**src/rtl/tick_gen_multi_if.sv**
```systemverilog
// Bundle of the per-channel control and tick signals of tick_gen_multi.
// Each vector carries one lane per channel; div and tick_phase are packed
// with channel i at [i*WIDTH +: WIDTH] and [i*PW +: PW] respectively.
//
// Handshake: there is no valid/ready pair. tick is a one-cycle strobe that
// qualifies tick_phase and wrap in the same cycle. The consumer must take the
// tick in that cycle because it cannot stall the channel.
interface tick_gen_multi_if #(
   parameter int WIDTH  = 32,
   parameter int NCH    = 2,
   parameter int PHASES = 4
);
   localparam int PW = (PHASES > 1) ? $clog2(PHASES) : 1;

   logic [NCH-1:0]       en;
   logic [NCH-1:0]       mode;
   logic [NCH-1:0]       start;
   logic [NCH*WIDTH-1:0] div;
   logic [NCH-1:0]       tick;
   logic [NCH*PW-1:0]    tick_phase;
   logic [NCH-1:0]       wrap;
   logic [NCH-1:0]       busy;
   // Debug view of the per-channel FSM: 1 = RUN, 0 = IDLE.
   logic [NCH-1:0]       state_dbg;

   modport master (
      output en, mode, start, div,
      input  tick, tick_phase, wrap, busy, state_dbg
   );

   modport slave (
      input  en, mode, start, div,
      output tick, tick_phase, wrap, busy, state_dbg
   );
endinterface

```
**src/rtl/tick_gen_multi.sv**
```systemverilog
// Multi-channel tick generator. Each channel divides clk by div+1 and emits a
// one-cycle tick. Every tick carries a rolling phase index (0..PHASES-1), and
// the last phase is flagged with wrap. A channel runs either continuously
// until en drops, or one-shot for exactly PHASES ticks. Channels share nothing
// except clk and rst.
module tick_gen_multi #(
   parameter int WIDTH  = 32,
   parameter int NCH    = 2,
   parameter int PHASES = 4
) (
   input  logic               clk,
   input  logic               rst,
   tick_gen_multi_if.slave    bus
);
   localparam int PW = (PHASES > 1) ? $clog2(PHASES) : 1;
   localparam logic [PW-1:0] PH_LAST = PW'(PHASES - 1);

   typedef enum logic {
      ST_IDLE = 1'b0,
      ST_RUN  = 1'b1
   } state_t;

   // Registered per-channel state
   state_t           state_q      [NCH];
   state_t           state_d      [NCH];
   logic [WIDTH-1:0] cnt_q        [NCH];
   logic [WIDTH-1:0] cnt_d        [NCH];
   logic [WIDTH-1:0] div_l_q      [NCH];
   logic [WIDTH-1:0] div_l_d      [NCH];
   logic [PW-1:0]    ph_cnt_q     [NCH];
   logic [PW-1:0]    ph_cnt_d     [NCH];
   logic [PW-1:0]    tick_phase_q [NCH];
   logic [PW-1:0]    tick_phase_d [NCH];
   logic [NCH-1:0]   mode_l_q;
   logic [NCH-1:0]   mode_l_d;
   logic [NCH-1:0]   tick_q;
   logic [NCH-1:0]   tick_d;
   logic [NCH-1:0]   wrap_q;
   logic [NCH-1:0]   wrap_d;

   // Per-channel views of the packed inputs
   logic [WIDTH-1:0] div_ch  [NCH];
   logic [NCH-1:0]   ph_last;
   logic [NCH-1:0]   period_end;

   for (genvar g = 0; g < NCH; g++) begin : g_ch
      assign div_ch[g]     = bus.div[g*WIDTH +: WIDTH];
      // The phase counter sits on the last phase, so the next tick wraps
      assign ph_last[g]    = (ph_cnt_q[g] == PH_LAST);
      // The counter stops at the latched divisor, so div = all ones never overflows
      assign period_end[g] = (cnt_q[g] == div_l_q[g]);

      assign bus.tick_phase[g*PW +: PW] = tick_phase_q[g];
      assign bus.busy[g]                = (state_q[g] == ST_RUN);
      assign bus.state_dbg[g]           = (state_q[g] == ST_RUN);
   end

   assign bus.tick = tick_q;
   assign bus.wrap = wrap_q;

   // Next-state logic for every channel: start, count, tick, abort and one-shot end
   always_comb begin
      for (int i = 0; i < NCH; i++) begin
         state_d[i]      = state_q[i];
         cnt_d[i]        = cnt_q[i];
         div_l_d[i]      = div_l_q[i];
         ph_cnt_d[i]     = ph_cnt_q[i];
         tick_phase_d[i] = tick_phase_q[i];
         mode_l_d[i]     = mode_l_q[i];
         tick_d[i]       = 1'b0;
         wrap_d[i]       = 1'b0;

         case (state_q[i])
            ST_IDLE: begin
               // Continuous mode starts as soon as it is enabled. One-shot mode also needs start.
               if (bus.en[i] && (!bus.mode[i] || bus.start[i])) begin
                  state_d[i]  = ST_RUN;
                  cnt_d[i]    = '0;
                  ph_cnt_d[i] = '0;
                  div_l_d[i]  = div_ch[i];
                  mode_l_d[i] = bus.mode[i];
               end
            end

            ST_RUN: begin
               if (!bus.en[i]) begin
                  // Abort: no tick on this edge; phase restarts at 0 on re-entry
                  state_d[i]  = ST_IDLE;
                  cnt_d[i]    = '0;
                  ph_cnt_d[i] = '0;
               end else if (period_end[i]) begin
                  // End of period: emit the tick and pick up any new divisor
                  cnt_d[i]        = '0;
                  div_l_d[i]      = div_ch[i];
                  tick_d[i]       = 1'b1;
                  tick_phase_d[i] = ph_cnt_q[i];
                  wrap_d[i]       = ph_last[i];
                  ph_cnt_d[i]     = ph_last[i] ? '0 : ph_cnt_q[i] + PW'(1);
                  // A one-shot run ends on the same edge that issues its wrap tick
                  if (mode_l_q[i] && ph_last[i]) begin
                     state_d[i] = ST_IDLE;
                  end
               end else begin
                  cnt_d[i] = cnt_q[i] + WIDTH'(1);
               end
            end

            default: begin
               state_d[i] = ST_IDLE;
            end
         endcase
      end
   end

   // Register all channel state and outputs; rst wins on any edge
   always_ff @(posedge clk) begin
      if (rst) begin
         for (int i = 0; i < NCH; i++) begin
            state_q[i]      <= ST_IDLE;
            cnt_q[i]        <= '0;
            div_l_q[i]      <= '0;
            ph_cnt_q[i]     <= '0;
            tick_phase_q[i] <= '0;
         end
         mode_l_q <= '0;
         tick_q   <= '0;
         wrap_q   <= '0;
      end else begin
         for (int i = 0; i < NCH; i++) begin
            state_q[i]      <= state_d[i];
            cnt_q[i]        <= cnt_d[i];
            div_l_q[i]      <= div_l_d[i];
            ph_cnt_q[i]     <= ph_cnt_d[i];
            tick_phase_q[i] <= tick_phase_d[i];
         end
         mode_l_q <= mode_l_d;
         tick_q   <= tick_d;
         wrap_q   <= wrap_d;
      end
   end

endmodule

```
**src/flat_wrapper.sv**
```systemverilog
// flat-port wrapper written by rule: the top's interface ports become plain ports
module tick_gen_multi_flat 
#(
   parameter int WIDTH  = 32,
   parameter int NCH    = 2,
   parameter int PHASES = 4
)
  (clk, rst, bus_en, bus_mode, bus_start, bus_div, bus_tick, bus_tick_phase, bus_wrap, bus_busy, bus_state_dbg);
  tick_gen_multi_if #(.WIDTH(WIDTH), .NCH(NCH), .PHASES(PHASES)) bus_i ();
  input  logic clk;
  input  logic rst;
  input wire logic [$bits(bus_i.en)-1:0] bus_en;
  input wire logic [$bits(bus_i.mode)-1:0] bus_mode;
  input wire logic [$bits(bus_i.start)-1:0] bus_start;
  input wire logic [$bits(bus_i.div)-1:0] bus_div;
  output wire logic [$bits(bus_i.tick)-1:0] bus_tick;
  output wire logic [$bits(bus_i.tick_phase)-1:0] bus_tick_phase;
  output wire logic [$bits(bus_i.wrap)-1:0] bus_wrap;
  output wire logic [$bits(bus_i.busy)-1:0] bus_busy;
  output wire logic [$bits(bus_i.state_dbg)-1:0] bus_state_dbg;
  assign bus_i.en = bus_en;
  assign bus_i.mode = bus_mode;
  assign bus_i.start = bus_start;
  assign bus_i.div = bus_div;
  assign bus_tick = bus_i.tick;
  assign bus_tick_phase = bus_i.tick_phase;
  assign bus_wrap = bus_i.wrap;
  assign bus_busy = bus_i.busy;
  assign bus_state_dbg = bus_i.state_dbg;
  tick_gen_multi #(.WIDTH(WIDTH), .NCH(NCH), .PHASES(PHASES)) u_core (.clk(clk), .rst(rst), .bus(bus_i));
endmodule
```
**config.mk**
```make
export PLATFORM = ihp-sg13g2
export DESIGN_NAME = tick_gen_multi_flat
export DESIGN_NICKNAME = d
export VERILOG_FILES = /design/src/rtl/tick_gen_multi_if.sv /design/src/rtl/tick_gen_multi.sv /design/src/flat_wrapper.sv
export SDC_FILE = /design/constraint.sdc
export NUM_CORES = 1
export LEC_CHECK = 0
export ABC_AREA = 1
export ABC_CLOCK_PERIOD_IN_PS = 2700
export BUFFER_PORTS_ARGS = -buffer_cell sg13g2_buf_2
export CAP_MARGIN = 30
export CORE_UTILIZATION = 55
export CTS_CLUSTER_DIAMETER = 80
export DETAILED_ROUTE_END_ITERATION = 7
export PLACE_DENSITY = 0.87
export SKIP_LAST_GASP = 1
export SLEW_MARGIN = 40
export SYNTH_ARGS = -nofsm -noshare
export SYNTH_HDL_FRONTEND = slang
export SYNTH_SLANG_ARGS = --single-unit
```
**constraint.sdc**
```tcl
create_clock -name clk -period 2.7 [get_ports clk]
set_input_delay 0.405 -clock clk [delete_from_list [all_inputs] [get_ports clk]]
set_output_delay 0.405 -clock clk [all_outputs]
set_load 0.1 [all_outputs]
```
==> results of run 1 <==
## synthesized netlist by cell type, types with 10 or more instances
| master | number | area (um^2) |
|---|---|---|
| o21ai_1 | 83 | 753 |
| nand4_1 | 21 | 229 |
| nor3_1 | 67 | 608 |
| a21oi_1 | 91 | 826 |
| nor4_1 | 10 | 109 |
| nand2_1 | 37 | 269 |
| xnor2_1 | 15 | 218 |
| nor2_1 | 83 | 602 |
| inv_1 | 139 | 757 |
| buf_1 | 37 | 269 |
| dfrbpq_1 | 144 | 7050 |
| xor2_1 | 44 | 639 |
| nor2b_1 | 13 | 118 |
## layout make-up
type / instances / area share, %
tie: 144 / 6.20
clock buffer: 49 / 8.92
sequential: 144 / 41.8
timing repair buffer: 170 / 8.27
inverter: 139 / 4.49
clock inverter: 16 / 0.516
multi-input combinational: 518 / 29.8
## layer usage
layer   share of wire [%]  global-route usage, %  routed length, um  vias to the layer above
Metal1                  -                      -                  -                     3390
Metal2                 51                   24.2              13900                     2970
Metal3                 42                   15.0              11300                      298
Metal4                7.0                  0.161               1900                        0
Metal5                  0                      0                  0                        -
## power groups by stage
stage / Combinational [mW] / Sequential (mW) / Clock [mW]
2_1_floorplan: 0.199 / 3.06 / 0
3_5_place_dp: 0.310 / 3.07 / 0
3_3_place_gp: 0.301 / 3.07 / 0
5_1_grt: 0.363 / 3.05 / 2.68
6_report: 0.328 / 3.05 / 2.55
4_1_cts: 0.317 / 3.05 / 2.56
## state kept, by name, summed over array words and instances (netlist names)
register / count
u_core.ph_cnt_q: 4
u_core.tick_phase_q: 4
u_core.div_l_q: 64
u_core.cnt_q: 64
u_core.bus.wrap: 2
u_core.mode_l_q: 2
u_core.state_q: 2
u_core.bus.tick: 2
## cells by family after synthesis
kind of cell,synth area share (%)
flops,53.8
simple gates,18.9
other cells,0.0554
xor+xnor,6.54
compound gates,12.8
buf+inv,7.82
## stage by stage
| stage | setup slack, ps | instance area (um^2) | total power, mW | setup TNS, ps | hold slack [ps] |
|---|---|---|---|---|---|
| after detailed placement | 78.1 | 15000 | 3.38 | 0 | 290 |
| final | 59.4 | 16900 | 5.92 | 0 | 202 |
| after global routing | -144 | 16900 | 6.09 | -604 | 168 |
| after CTS | 95.2 | 16600 | 5.93 | 0 | 167 |
| after global placement | 224 | 15000 | 3.37 | 0 | 279 |
| after floorplan | 440 | 14100 | 3.26 | 0 | 271 |
## repair_timing
action                     in CTS  in global routing
resized for setup               0                  2
setup buffers                   0                 35
hold buffers                    0                  0
setup endpoints to repair       0                  5
## worst max-delay path by stage
stage                    startpoint               endpoint  slack (ps)  cells after the start
2_1_floorplan  u_core.state_q[0][1]    u_core.cnt_q[0][63]         440                     14
3_3_place_gp            bus_mode[1]    u_core.cnt_q[0][63]         220                     16
3_5_place_dp            bus_mode[1]    u_core.cnt_q[0][63]          80                     16
4_1_cts         u_core.cnt_q[0][34]    u_core.cnt_q[0][63]         100                     15
5_1_grt          u_core.cnt_q[0][0]     u_core.cnt_q[0][7]        -140                     31
6_report         u_core.cnt_q[0][6]  u_core.div_l_q[0][24]          60                     12
## critical path, cell delays in order (launching register included)
cell,delay [ps]
dfrbpq_1,250
xor2_1,140
nor4_1,330
nand4_1,220
nor3_1,170
nand4_1,260
nor2_1,290
inv_1,110
nand2_1,170
buf_1,190
buf_1,180
o21ai_1,80
a21oi_1,100
==> reports/summary.md, run 1 <==
For the final number of hold-violating endpoints, the log shows 0. In this run switching power makes up 17.4% of total power. Measured in cells, the most critical reg-to-reg path has a length of 12.

The run gives 1180 as the final non-filler cell total. The buffer cell driving the clock tree root was buf_8. The core region is 23300 um^2. The horizontal die dimension was 189 um. Synthesis handed over a netlist of 839 instances.

Across all layers, the routed design uses 6658 vias. Setup repair after global routing could not meet its margin everywhere. The number of global-route vias before repair is 6351, and the synthesis-to-finish area growth is 28.7%.

After filler insertion, the fill cell instance count of the layout stands at 1027. Power spread over the standard cell area amounts to 351 nW/um^2. The flow ran to the end, but the final reports show violations. The final core area utilization came out at 72.4%.

The run gives 39900 um as the first-pass GRT wire length. In this run, the number of DRC markers left after iteration 0 of detailed routing was 444. The run gives 40 as the number of rows in the core area. For this run, the leading register cell type out of synthesis is dfrbpq_1. The H-tree was split into 5 levels. The maximum net fanout on the critical path came out at 7.

TritonCTS built the clock tree. Number of cells on the worst hold path: 3. The proportion of layout cells with a drive suffix above 1 is 13.9%. The final layout contains routed wiring with a total length of 27100 um. The number of nets with antenna violations after detailed routing was 0; the floorplan die height was 189 um. For the final setup violation count, the log shows 0. The first detailed-routing pass ran for 5 iterations. Total I/O pin count: 84.

After synthesis the cells add up to 13100 um^2. Summing the sequential cell areas from Yosys gives 53.8% of the chip area. Of the total power, combinational logic draws 5.5%. The die covers 35800 um^2.

The clock network accounts for 43.0% of the total power. Across the VDD grid, the largest voltage drop is 5.50 mV. The number of antenna diodes in the final layout is 0. The run gives 0 as the number of maximum-capacitance constraint violations. The longest clock path from root to sink contains 3 buffers. The logs give 1 for the count of yosys warnings during synthesis and 51.4% for the sequential fraction of design power. The fmax is 379 MHz, and the mean instance size in the synthesized netlist is 15.6 um^2. The startpoint identified for the worst register-to-register timing path is u_core.cnt_q[0][6].

Leaving out fill and tap cells, the most frequent cells in the layout are 155 x inv_1, 144 x dfrbpq_1, 144 x tiehi. The time the final worst path needs with I/O delays and setup came out at 2640 ps. After detailed routing, the number of remaining DRC violations is 0. The register clock-pin slew on the reported worst setup and hold paths is 30 ps, and the per-cell routed wire length is 23.0 um.

For flop-to-flop paths, the worst setup slack is 60 ps. The number of cells after detailed placement is 1080. The tools report the max-slew headroom at the worst pin as 86.7%.

In this run the static leakage power is 512 nW. The kind of start point of the critical path was a flip-flop. The tools report the worst-case hold path end point as u_core.div_l_q[0][56]. Counting distinct cell types in the post-synthesis netlist gives 25. STA classifies the critical path endpoint as a flip-flop. In the finished design, the share of the clock period the worst path needs comes to 97.8%. The number of vias per cell is 5.64, and the final HPWL from detailed placement is 18500 um. The path class of the tightest hold or removal check is in2reg. Global routing used 9.58% of the available tracks. The analysis attributes to net switching a power of 1.03 mW. Across the whole layout, storage elements account for 7050 um^2. Internal power: 4.89 mW. For the pin with the worst max-slew slack, the measured transition is 334 ps. The tools report the max-slew violation total from the final report as 0.

The clock latency of the later-clocked register in the worst-skew pair came out at 370 ps. At the worst endpoint, the required time is 2930 ps. The logs give 1 for the number of max-fanout violations in the final report and 0 for the total grt overflow. Setup skew after layout: 6.39 ps. The capture point of the worst reg-to-reg path is u_core.div_l_q[0][24].

The start point of the worst hold path is bus_div[56]. The number of buffer cells added on primary ports is 83. The multi-input gate area in the final layout came out at 5020 um^2. Leaving out fill and tap cells, the most frequent cell in the layout is inv_1. The net count of the finished layout is 1238, and the number of buffers created by CTS is 49.

Critical path start-end classification: reg2reg. The tools report the number of antenna violations at the first check in global routing as 0. The checks that failed: fanout limit. The run gives 144 as the clock net sink count. For this configuration, the core starts out at a cell density of 56.2%.

At the end of routability-driven placement, the weighted congestion stood at 0.502. The flip-flop and latch count after synthesis is 144, and the arrival time at the worst endpoint is 2870 ps. For this floorplan the total number of well-tap instances is 0. Entering global routing, the biggest net connects 17 pins.
Power figures use the tool's default switching activity.
==> inputs of run 2 (changes only) <==
ABC_CLOCK_PERIOD_IN_PS = 2230   (was 2700)
CORE_UTILIZATION = 53   (was 55)
GPL_ROUTABILITY_DRIVEN = 1   (was unset)
clock period = 2.23 ns   (was 2.7 ns; I/O delays follow)
==> run 2 against run 1 <==
Net effect: the flow finishes with violations (fanout limit, setup timing); via count decreased by 0.44%; sequential cell count did not move; sequential power is 21% higher; combinational power increased by 24%; design area grew 1.8%; hold slack worse by 78 ps; clock-buffer cell count did not move; wire length is 1.0% higher; critical path type unchanged; largest power group unchanged.
==> reports/summary.md, run 2 (same netlist as run 1, synthesis figures left out) <==
The detailed-route wire length is 27400 um, and the setup TNS after final layout is -101 ps. The tools report the first-pass GRT wire length as 41900 um. The checks that failed: fanout limit, setup timing.

The number of max-fanout violations in the final report was 1; the max-slew violation total from the final report was 0. The worst setup path is launched from a flip-flop. The worst register-to-register path ends at u_core.cnt_q[0][27].

The final number of hold-violating endpoints is 0, and the post-route clock period utilization is 102%. The run finished, with violations left. At the pin with the least slew margin, the transition time is 280 ps. Setup violations remaining at the end of the flow were counted as 4. On the final layout, the worst clock skew is 11.7 ps.

The DRC violations left came out at 0. The power per cell area is 418 nW/um^2, and the number of buffer cells added on primary ports is 83. In this run the critical register-to-register path is launched from u_core.cnt_q[0][0]. Counting cells, the worst reg-to-reg path comes to 25. Summing all flip-flop and latch instances after layout gives 7070 um^2.

The maximum net fanout on the critical path was 3; the time the final worst path needs with I/O delays and setup was 2270 ps. The run gives -40 ps as the slack of the worst reg-to-reg path. Clock tree synthesis inserted a total of 49 buffers.

On the final layout, the worst hold slack is 124 ps. The core region is 24300 um^2. Across the run, the number of max-cap violations was 0. The run gives 2510 ps as the arrival time at the worst endpoint. The number of tap cells inserted was 0; the synthesis-to-finish area growth was 31.1%.

The number of rows in the core area is 41. The floorplan step defined a die boundary enclosing 37000 um^2. At the end of the flow, the number of nets in the layout was 1265. At the worst endpoint, the required time is 2460 ps.

Entering global routing, the biggest net connects 17 pins. The clock net sink count came out at 144. For this design the top-level I/O count stands at 84.

Summing all multi-input logic gate instances after layout gives 5070 um^2. After layout, the design draws a total of 7.19 mW. The type of destination of the critical path was a flip-flop.

The repair_antennas step left the layout with diodes totalling 0. For this block, the via count after detailed routing is 6629. Before antenna repair, the detailed router went through 5 iterations. Headroom to the max-slew limit came out at 88.8%. The largest registers in the layout are u_core.cnt_q (64), u_core.div_l_q (64). Setup repair after global routing could not meet its margin everywhere. For the worst-skew pair, the clock arrives at the later sink with an insertion delay of 370 ps. The global router's overall resource usage came out at 9.77%.

The final weighted congestion in routability-driven placement is 0.494. Counting tap cells, the placed design contains a total of 1091 instances. In this run the most critical hold path is launched from bus_div[39]. TritonCTS built the clock tree. The logs give 53.9% for the effective utilization at floorplan and -43.3 ps for the worst setup slack after layout.

For the deepest clock path buffer count, the log shows 3. Detailed placement ended at an HPWL of 18600 um. The number of antenna violations at the first check in global routing is 0. Final core area utilization: 70.6%. The final non-filler cell total is 1207. The number of H-tree branching levels was 5. The path class of the tightest hold or removal check is in2reg. Worst-case hold path end point: u_core.div_l_q[0][39].

Layout filler cell count: 1063. Clock-pin slew was measured on the worst setup and hold paths at 30 ps. The die is 192 um tall. After detailed routing, the average wire length per cell comes to 22.7 um. The die is 192 um wide. Derived from the worst setup path, the maximum achievable clock frequency is 440 MHz.

The number of vias per cell is 5.49. CTS placed an instance of buf_8 at the clock tree root. The top cell types in the final layout, fill and taps aside, are 153 x inv_1, 144 x tiehi, 137 x dfrbpq_1. The DRC violation total after the first TritonRoute iteration was 369.

The worst hold path was traced through 3 stages. The proportion of layout cells with a drive suffix above 1 was 16.0%. The most common cell after layout, fill and taps aside is inv_1. The critical path start-end classification was reg2reg. Once detail routing completed, the nets flagged for antenna violations numbered 0. The static leakage was 569 nW; the total grt overflow was 0.

The number of global-route vias before repair is 6482. The worst-case IR drop observed on VDD is 6.94 mV.
-- run 2: cell types whose count changed in the layout (fill, tap and decap cells not counted), moves of 2 or more --
cell	delta
nand2_2	+2
inv_2	+2
nor2_2	+2
buf_1	+16
buf_8	+2
nor3_2	+4
nor3_1	-4
dfrbpq_1	-7
buf_2	+9
dfrbpq_2	+7
nand2_1	-2
nor2_1	-2
inv_1	-2
-- run 2: metrics by stage --
step / setup WS, ps / instance area, um^2
6_report: -43.3 / 17200
5_1_grt: -251 / 17200
4_1_cts: 12.7 / 16900
3_5_place_dp: -59.7 / 15100
3_3_place_gp: 46.0 / 15100
2_1_floorplan: 33.8 / 14100
-- run 2: critical path, stage by stage, from the launching register on --
cell,delay [ps]
dfrbpq_2,190
nand2_2,70
inv_2,50
nand2_2,60
nor2b_2,70
nand2_2,60
nor2_2,70
nand3_1,90
buf_1,100
nor2_2,60
nand2b_2,60
nor2b_2,80
nand2_2,70
nor2b_2,70
nand2_2,60
nor2b_2,80
nand2_2,70
nor2b_2,70
nand2_2,70
nor2b_2,80
nand2_2,70
nor2_2,70
nand2_2,80
nor3_2,140
nand3_1,140
a21oi_1,100
-- run 2: worst max-delay path by stage --
| stage | start | endpoint | slack [ps] | depth (start not counted) |
|---|---|---|---|---|
| finish | u_core.cnt_q[0][0] | u_core.cnt_q[0][27] | -40 | 25 |
| global route | u_core.cnt_q[0][0] | u_core.cnt_q[0][27] | -250 | 25 |
| CTS | u_core.cnt_q[0][1] | u_core.cnt_q[0][7] | 10 | 30 |
| detailed placement | bus_mode[0] | u_core.cnt_q[0][26] | -60 | 24 |
| global placement | bus_mode[0] | u_core.cnt_q[0][26] | 50 | 24 |
| floorplan | u_core.state_q[0][0] | u_core.cnt_q[0][26] | 30 | 22 |
-- run 2: routing by layer --
| layer | vias up | routed length [um] | track usage [%] |
|---|---|---|---|
| Metal1 | 3434 | - | - |
| Metal2 | 2967 | 14600 | 25.1 |
| Metal3 | 221 | 11400 | 14.7 |
| Metal4 | 7 | 1350 | 0.410 |
| Metal5 | - | 45 | 0 |
-- run 2: final cells by class --
type	count	area share, %
sequential	144	41.2
multi-input combinational	518	29.5
timing repair buffer	197	9.55
clock buffer	49	8.76
tie	144	6.09
inverter	139	4.43
clock inverter	16	0.507
-- run 2: power breakdown --
group	internal, mW	switching, mW
Clock	2.15	0.944
Combinational	0.152	0.255
Sequential	3.63	0.0562
-- run 2: repair_timing --
item | CTS | global route
pin swaps | 2 | 18
endpoints found under the setup margin | 3 | 39
gates resized for setup | 2 | 20
setup buffers | 23 | 30
hold buffers | 0 | 0
==> inputs of run 3 (changes only) <==
CORE_ASPECT_RATIO = 0.7   (was unset)
CORE_UTILIZATION = 50   (was 53)
PLACE_DENSITY = 0.83   (was 0.87)
==> run 3 against run 2 <==
Net effect: the run still ends with fanout limit, setup timing unresolved; worst setup slack got worse by 37 ps; hold slack improved by 9.0 ps; first-iteration DRC count fell by 21%; global-route usage fell by 0.94 points; register-to-register slack got worse by 40 ps; clock-buffer cell count did not move; core utilization fell by 3.4 points; cell count fell by 1.8%; clock skew fell by 2.2 ps; power barely moved.
==> reports/summary.md, run 3 (same netlist as run 1, synthesis figures left out) <==
The most common cell after layout, fill and taps aside was inv_1. At the placement stage, the worst setup path has a slack of -82.8 ps. At the pin with the least slew margin, the transition time is 268 ps. For this design the static power due to leakage is 623 nW.

For the final weighted congestion in routability-driven placement, the log shows 0.489. The tools report the max-slew headroom at the worst pin as 89.3%. The maximum net fanout on the critical path is 3.

For the max-slew violation total from the final report, the log shows 0. The H-tree was split into 5 levels. For the effective utilization at floorplan, the log shows 51.3%. In this run, CTS created clock tree buffers numbering 49. The start point of the worst hold path was bus_div[45]. The run gives 2550 ps as the arrival time at the worst endpoint. The register clock-pin slew on the reported worst setup and hold paths was 30 ps; the number of nets with antenna violations after detailed routing was 0. The clock latency of the later-clocked register in the worst-skew pair is 370 ps. 0 antenna diodes ended up in the layout. Across the VDD grid, the largest voltage drop is 5.77 mV.

The total grt overflow is 0, and the number of tap cells inserted is 0. Overall power consumption after layout is estimated at 7.19 mW. The number of vias per cell works out to 5.32. DRC violation total after the first TritonRoute iteration: 292. The floorplan step defined a die boundary enclosing 38900 um^2. The buffer cell driving the clock tree root is buf_8. Registers are responsible for 51.3% of the overall power. The number of maximum-capacitance constraint violations was 0.

The number of rows in the core area is 35, and the time the final worst path needs with I/O delays and setup is 2310 ps. The clock network accounts for 43.0% of the total power. On the worst path, the slowest cell contributes a delay of 190 ps. The worst setup slack after layout was -79.9 ps.

The clock arrives with 9.45 ps of skew. From synthesis to final layout, the design area changed by 31.0%. For the deepest clock path buffer count, the log shows 3. Entering global routing, the biggest net connects 17 pins. The post-route netlist has 17.7% of its cells at a drive strength greater than 1. The pre-antenna-repair detailed-routing pass consisted of 4 iterations. The worst setup path is captured at a flip-flop. The clock net sink count came out at 144. The length of routed Metal3 wiring was 12600 um; the per-cell routed wire length was 22.0 um.

For this run, the top clock speed supported by timing is 433 MHz. The run gives 6495 as the number of global-route vias before repair. For this design, the CTS-stage hold fixing added 0 buffers. The classification of the worst-slack hold path was in2reg.

The number of max-fanout violations in the final report was 1. Worst reg2reg path startpoint: u_core.cnt_q[0][1]. The count of buffers added on input and output ports is 83. The first-pass GRT wire length is 40200 um. For the final number of hold-violating endpoints, the log shows 0.

The routed design uses 593 um of Metal4 wire. The layout filler cell count is 1257, and the fraction of power spent switching nets is 17.4%. The checks that failed: fanout limit, setup timing. The signal on the critical path passes through nand2_2 > inv_2 > nand2_2 > nor2b_2 > nand2_2 > nor2_2 > nand3_1 > nor2_2 > nand2b_2 > nor2b_2 > nand2_2 > nor2b_2 > nand2_2 > nor2b_2 > nand2_2 > nor2b_2 > nand2_2 > nor2b_2 > nand2_2 > nor2_2 > nand2_2 > nor3_2 > nand3_1 > a21oi_1. The cell at the slowest stage of the critical path is dfrbpq_2. The horizontal die dimension came out at 228 um. The total I/O pin count was 84. The top cell types in the final layout, fill and taps aside, are 152 x inv_1, 144 x tiehi, 137 x dfrbpq_1.

Power spread over the standard cell area amounts to 419 nW/um^2. STA classifies the critical path startpoint as a flip-flop. After detailed routing, the number of remaining DRC violations is 0. The run gives 1185 as the final non-filler cell total. The count of vias placed by the detailed router came out at 6301. From bottom edge to top edge, the die measures 170 um. The cell type with the highest occurrence count on the critical path was nand2_2. The number of antenna violations at the first check in global routing was 0. The core region is 25500 um^2.

After the last flow step, the layout net total stands at 1243. For the global router's overall resource usage, the log shows 8.83%. The combinational fraction of design power came out at 5.7%. STA puts the critical path data required time at 2470 ps.

After layout, the worst path uses 104% of the clock period. Summed over all nets, the half-perimeter wirelength after detailed placement is 19300 um. The tools report the switching power total as 1.25 mW. TritonCTS built the clock tree. Setup repair after global routing could not meet its margin everywhere.

The critical path starts at u_core.cnt_q[0][1]. The number of cells after detailed placement was 1092; the detailed-route wire length was 26100 um. In the final layout, the registers with the most flip-flops are u_core.cnt_q (64), u_core.div_l_q (64). Setup violations remaining at the end of the flow were counted as 5.

The run finished, with violations left. Critical path start-end classification: reg2reg. The wire length on Metal2 is 12900 um, and the internal power is 5.93 mW.
==> run 3: changes by cell type in the layout (fill, tap and decap cells not counted), moves of 3 or more <==
| cell | delta |
|---|---|
| buf_1 | -29 |
| buf_2 | +4 |
| buf_8 | +3 |
| nor2_1 | -4 |
| nor2_2 | +4 |
==> run 3: layer usage <==
layer | vias to the layer above | share of wire [%] | global-route usage, %
Metal1 | 3396 | - | -
Metal2 | 2774 | 50 | 19.9
Metal3 | 129 | 48 | 15.7
Metal4 | 2 | 2.3 | 0.0341
Metal5 | - | 0.027 | 0
==> run 3: through the flow <==
| stage | TNS, ps | instance area [um^2] | utilization, % | hold WS [ps] |
|---|---|---|---|---|
| final | -297 | 17200 | 67.2 | 133 |
| after global placement | 0 | 15200 | 59.4 | 282 |
| after CTS | 0 | 16900 | 66.0 | 112 |
| after floorplan | 0 | 14100 | - | 271 |
| after detailed placement | -209 | 15200 | 59.4 | 279 |
| after global routing | -1750 | 17200 | 67.2 | 98.0 |
==> run 3: repair_timing <==
item / in CTS / in global routing
setup buffers: 12 / 16
pin swaps: 3 / 13
endpoints found under the setup margin: 3 / 86
gates resized for setup: 2 / 34
==> run 3: power groups by stage <==
stage	clock [mW]	combinational, mW	sequential (mW)
2_1_floorplan	0	0.240	3.70
3_3_place_gp	0	0.381	3.71
3_5_place_dp	0	0.388	3.72
4_1_cts	3.10	0.396	3.69
5_1_grt	3.24	0.456	3.70
6_report	3.09	0.408	3.69
==> run 3: cell type report <==
type | instances | area [um^2] | share of cell area [%]
clock buffers | 49 | 1500 | 8.77
clock inverters | 16 | 87.1 | 0.508
flip-flops and latches | 144 | 7070 | 41.2
multi-input cells | 518 | 5110 | 29.8
tie cells | 144 | 1050 | 6.09
inverters | 139 | 773 | 4.51
repair buffers | 175 | 1570 | 9.14
==> run 3: worst max-delay path: cells and delay by family, from the launching register on <==
kind	cells	cell delay (ps)
compound gates	1	90
flops	1	190
simple gates	22	1860
buf+inv	1	40
==> run 3: worst paths after layout <==
kind              slack [ps]  cells after the start                   endpoint
setup / recovery         -80                     24        u_core.cnt_q[0][27]
hold / removal           130                      3      u_core.div_l_q[0][45]
setup reg to reg         -80                     24        u_core.cnt_q[0][27]
hold reg to reg          280                      2  u_core.tick_phase_q[0][3]
